<file path="config.mk">
export PLATFORM = ihp-sg13g2
export DESIGN_NAME = countdown_timer
export DESIGN_NICKNAME = d
export VERILOG_FILES = /design/src/rtl/countdown_timer_pkg.sv /design/src/rtl/countdown_timer.sv
export SDC_FILE = /design/constraint.sdc
export NUM_CORES = 1
export LEC_CHECK = 0
export ABC_AREA = 1
export BUFFER_PORTS_ARGS = -buffer_cell sg13g2_buf_2
export CAP_MARGIN = 20
export CORE_AREA = 24 24 87 90
export DETAILED_ROUTE_END_ITERATION = 12
export DIE_AREA = 0 0 111 114
export PLACE_DENSITY = 0.52
export SLEW_MARGIN = 15
export SYNTH_ARGS = -nofsm -noshare
export SYNTH_HDL_FRONTEND = slang
export SYNTH_SLANG_ARGS = --single-unit
</file>
<file path="constraint.sdc">
create_clock -name CLKT -period 2.6 [get_ports CLKT]
set_input_delay 0.13 -clock CLKT [delete_from_list [all_inputs] [get_ports CLKT]]
set_output_delay 0.13 -clock CLKT [all_outputs]
set_load 0.03 [all_outputs]
</file>
<file path="src/rtl/countdown_timer_pkg.sv">
// Shared Genius game definitions: FSM state encoding and default window sizes.
package countdown_timer_pkg;

    // Response-window timer states.
    typedef enum logic [1:0] {
        ST_IDLE    = 2'd0,
        ST_RUN     = 2'd1,
        ST_EXPIRED = 2'd2
    } cdt_state_t;

    // Default counter width.
    localparam int CDT_SIZE = 4;

    // Default window length in ticks. This matches the up-counter range.
    localparam int CDT_WINDOW = 9;

endpackage

</file>
<file path="src/rtl/countdown_timer.sv">
// Down-counting response-window timer. START loads LIMIT, and each E tick
// decrements TEMPO. A HIT reloads the window. Expiry is reported as a one-cycle
// end_time pulse together with a level TIMEOUT.
import countdown_timer_pkg::*;

module countdown_timer #(
    parameter int SIZE = CDT_SIZE
) (
    input  logic            CLKT,
    input  logic            R,
    input  logic            START,
    input  logic            STOP,
    input  logic            HIT,
    input  logic            E,
    input  logic [SIZE-1:0] LIMIT,
    output logic [SIZE-1:0] TEMPO,
    output logic            end_time,
    output logic            TIMEOUT,
    output logic            RUNNING
);

    cdt_state_t      r_state;
    cdt_state_t      w_state_nxt;
    logic [SIZE-1:0] r_tempo;
    logic [SIZE-1:0] w_tempo_nxt;
    logic            r_end;
    logic            w_end_nxt;

    // Register state, counter and the expiry pulse. Reset overrides all other inputs.
    always_ff @(posedge CLKT) begin
        if (R) begin
            r_state <= ST_IDLE;
            r_tempo <= '0;
            r_end   <= 1'b0;
        end else begin
            r_state <= w_state_nxt;
            r_tempo <= w_tempo_nxt;
            r_end   <= w_end_nxt;
        end
    end

    // Next-state logic. Input priority is STOP > START > HIT > E.
    // A zero LIMIT on load expires immediately rather than running.
    always_comb begin
        w_state_nxt = r_state;
        w_tempo_nxt = r_tempo;
        w_end_nxt   = 1'b0;
        case (r_state)
            ST_RUN: begin
                if (STOP) begin
                    w_state_nxt = ST_IDLE;
                end else if (START || HIT) begin
                    w_tempo_nxt = LIMIT;
                    if (LIMIT == '0) begin
                        w_state_nxt = ST_EXPIRED;
                        w_end_nxt   = 1'b1;
                    end
                end else if (E) begin
                    if (r_tempo == SIZE'(1)) begin
                        w_tempo_nxt = '0;
                        w_state_nxt = ST_EXPIRED;
                        w_end_nxt   = 1'b1;
                    end else if (r_tempo > SIZE'(1)) begin
                        w_tempo_nxt = r_tempo - SIZE'(1);
                    end
                end
            end
            default: begin
                // IDLE and EXPIRED share this behaviour: HIT and E are ignored.
                if (STOP) begin
                    w_state_nxt = ST_IDLE;
                end else if (START) begin
                    w_tempo_nxt = LIMIT;
                    if (LIMIT == '0) begin
                        w_state_nxt = ST_EXPIRED;
                        w_end_nxt   = 1'b1;
                    end else begin
                        w_state_nxt = ST_RUN;
                    end
                end
            end
        endcase
    end

    assign TEMPO    = r_tempo;
    assign end_time = r_end;
    assign TIMEOUT  = (r_state == ST_EXPIRED);
    assign RUNNING  = (r_state == ST_RUN);

endmodule

</file>
==> flow_metrics.env <==
export IMPL_wirelength_metal2_mm=1.08
export IMPL_synthesis_to_finish_area_growth_pct=23.3
export IMPL_status="complete, no violations"
export IMPL_route_metal3_wl_microns=942
export IMPL_drt_iter0_markers=48
export IMPL_hold_path_cell_count=2
export IMPL_cpMaxStageDelayCell="sg13g2_dfrbpq_1"
export IMPL_die_area_sq_um=12700
export IMPL_grt_pass1_wl_mm=3.35
export IMPL_cts_clk_slew_worst_paths_ns=0.05
export IMPL_fanout_violations=0
export IMPL_critPathArrivalTime_ns=0.98
export IMPL_setup_tns_final_ns=0
export IMPL_grt_max_degree=8
export IMPL_drive_gt1_share_pct=24.8
export IMPL_antenna_found_initial=0
export IMPL_drt_antenna_violating_nets=0
export IMPL_drc=0
export IMPL_clock_sink_count=7
export IMPL_report_final_hold_viol_count=0
export IMPL_power_density_nw_per_um2=235
export IMPL_tap_cells=0
export IMPL_vias_in_the_first_global_route=579
export IMPL_vias_per_cell=4.83
export IMPL_relative_slew_slack_pct=93.8
export IMPL_post_dp_hpwl_mm=1.74
export IMPL_worst_slew_pin_transition_ns=0.155
export IMPL_num_io_pins=17
export IMPL_maximum_fanout_encountered_on_the_critical_timing_path=7
export IMPL_post_cts_hold_buffer_count=0
export IMPL_crit_path_end_kind="flop"
export IMPL_dr_total_vias=527
export IMPL_worstPathCellList="nor2_1, nand2_1, nor2_2, nor2_2, o21ai_1, nand2_1, nor2_1"
export IMPL_die_height_microns=114
export IMPL_placementRows=16
export IMPL_clock_tree_root_cell="sg13g2_buf_2"
export IMPL_min_path_type="input pin to flop"
export IMPL_p_leak_nw=166
export IMPL_ctsHtreeMaxLevel=1
export IMPL_synth_seq_area_share_pct=36.1
export IMPL_finalSetupViolations=0
export IMPL_synth_yosys_warnings=1
export IMPL_rsz0062_at_grt="false"
export IMPL_path_class="flop to flop"
export IMPL_vdd_ir_drop_max_mv=1.68
export IMPL_timing_final_crit_share_pct=36.6
export IMPL_clk_latency_ns=0.15
export IMPL_final_setup_skew_ns=0.00185
export IMPL_drv_slew=0
export IMPL_synthCells=83
export IMPL_cts_repair_resized=0
export IMPL_fmax_ghz=1.05
export IMPL_post_layout_nonfiller_instances=109
export IMPL_dp_cells=105
export IMPL_metal4WireLength_microns=20
export IMPL_detail_route_wl_per_cell_microns=18.7
export IMPL_die_width_microns=111
export IMPL_post_synth_num_cell_types=14
export IMPL_yosys_register_bits=7
export IMPL_cts_repair_timing_setup_buffer_count=0
export IMPL_grt_total_usage_pct=2.49
export IMPL_drt_total_wl_mm=2.04
export IMPL_numCtsBuffers=3
export IMPL_critical_path_startpoint_type="flop"
export IMPL_postSynthAreaPerCell_sq_um=11.5
export IMPL_core_region_area_sq_um=3800
export IMPL_clockBufferDepth=2
export IMPL_cap_viol_max_count=0
export IMPL_io_buffer_count=16
export IMPL_routabilityCongestion=0.482
export IMPL_finish_instance_area_sq_um=1170
export IMPL_initial_core_utilization_pct=25.0
export IMPL_critPathRequiredTime_ns=2.63
export IMPL_placement_cell_area_sq_um=1140
export IMPL_mappedNetlistArea_sq_um=951
export IMPL_timing_final_crit_period_ns=0.952
export IMPL_ff2ff_path_depth=7
export IMPL_gr_total_overflow=0
export IMPL_antennaDiodeCount=0
export IMPL_final_core_util_pct=30.8
export IMPL_drt_pass1_iter_count=4
export IMPL_nets=120
export IMPL_cpPeakStageDelay_ns=0.23
export IMPL_tritoncts_clock_tree="done"
-- logic make-up after synthesis --
kind of cell | count (synthesis) | share of synthesized area [%]
and+or+nand+nor | 57 | 48.9
AOI/OAI and AO/OA | 9 | 8.59
buffers and inverters | 9 | 5.73
DFF | 7 | 36.1
other | 1 | 0.763
-- per-layer routing --
metal / up-vias / global-route usage [%] / share of wire [%]
Metal3: 4 / 4.32 / 46
Metal5: - / 0 / 0
Metal1: 307 / - / -
Metal4: 0 / 0 / 0.98
Metal2: 216 / 5.82 / 53
-- state kept, by name, summed over array words and instances (netlist names) --
register  cells
end_time      1
r_state       2
TEMPO         4
-- worst paths after layout --
path,start,end,slack [ns]
min,R,TEMPO[3],0.11
max reg2reg,TEMPO[0],TEMPO[2],1.65
max,TEMPO[0],TEMPO[2],1.65
min reg2reg,TEMPO[2],TEMPO[2],0.34
-- Yosys cell counts (all sizes together) --
master	instances	share of area [%]
nand2	23	19
nor2	20	17
inv	9	5.7
dfrbpq	7	36
nand3	6	5.7
a21oi	5	4.8
nor2b	5	4.8
o21ai	4	3.8
nand2b	2	1.9
nor3	1	0.95
tiehi	1	0.76
-- placed cells by master (no fill, tap or decap) --
master,n
sg13g2_nand2_1,20
sg13g2_buf_2,19
sg13g2_nor2_1,16
sg13g2_inv_1,9
sg13g2_dfrbpq_1,7
sg13g2_tiehi,7
sg13g2_nand3_1,6
sg13g2_nor2b_1,5
sg13g2_a21oi_1,5
sg13g2_nor2_2,4
sg13g2_o21ai_1,4
sg13g2_nand2_2,3
sg13g2_nand2b_1,2
sg13g2_inv_4,1
sg13g2_nor3_1,1
-- worst max-delay path: cells and delay by family, from the launching register on --
| family | cells | cell delay (ns) |
|---|---|---|
| compound gates | 1 | 0.05 |
| flops | 1 | 0.23 |
| simple gates | 6 | 0.56 |
-- area by class of cell --
class / count / area, sq um
Fill cell: 275 / 2630
Multi-Input combinational cell: 66 / 546
Sequential cell: 7 / 343
Timing Repair Buffer: 16 / 145
Inverter: 9 / 54.4
Tie cell: 7 / 50.8
Clock buffer: 3 / 27.2
Clock inverter: 1 / 5.44
-- per-stage QoR --
| step | setup slack [ns] | hold WS (ns) | power (W) |
|---|---|---|---|
| after detailed placement | 1.66 | 0.274 | 0.000228 |
| after CTS | 1.64 | 0.109 | 0.000278 |
| after floorplan | 1.71 | 0.183 | 0.000207 |
| after global routing | 1.50 | 0.103 | 0.000292 |
| after global placement | 1.67 | 0.273 | 0.000228 |
| final | 1.65 | 0.111 | 0.000275 |
-- where the power goes --
| part | switching (W) | internal (W) |
|---|---|---|
| Sequential | 0.00000631 | 0.000157 |
| Combinational | 0.0000388 | 0.0000237 |
| Clock | 0.0000256 | 0.0000239 |
| Total | 0.0000707 | 0.000205 |
No activity file was read; power rests on OpenSTA's default activity.
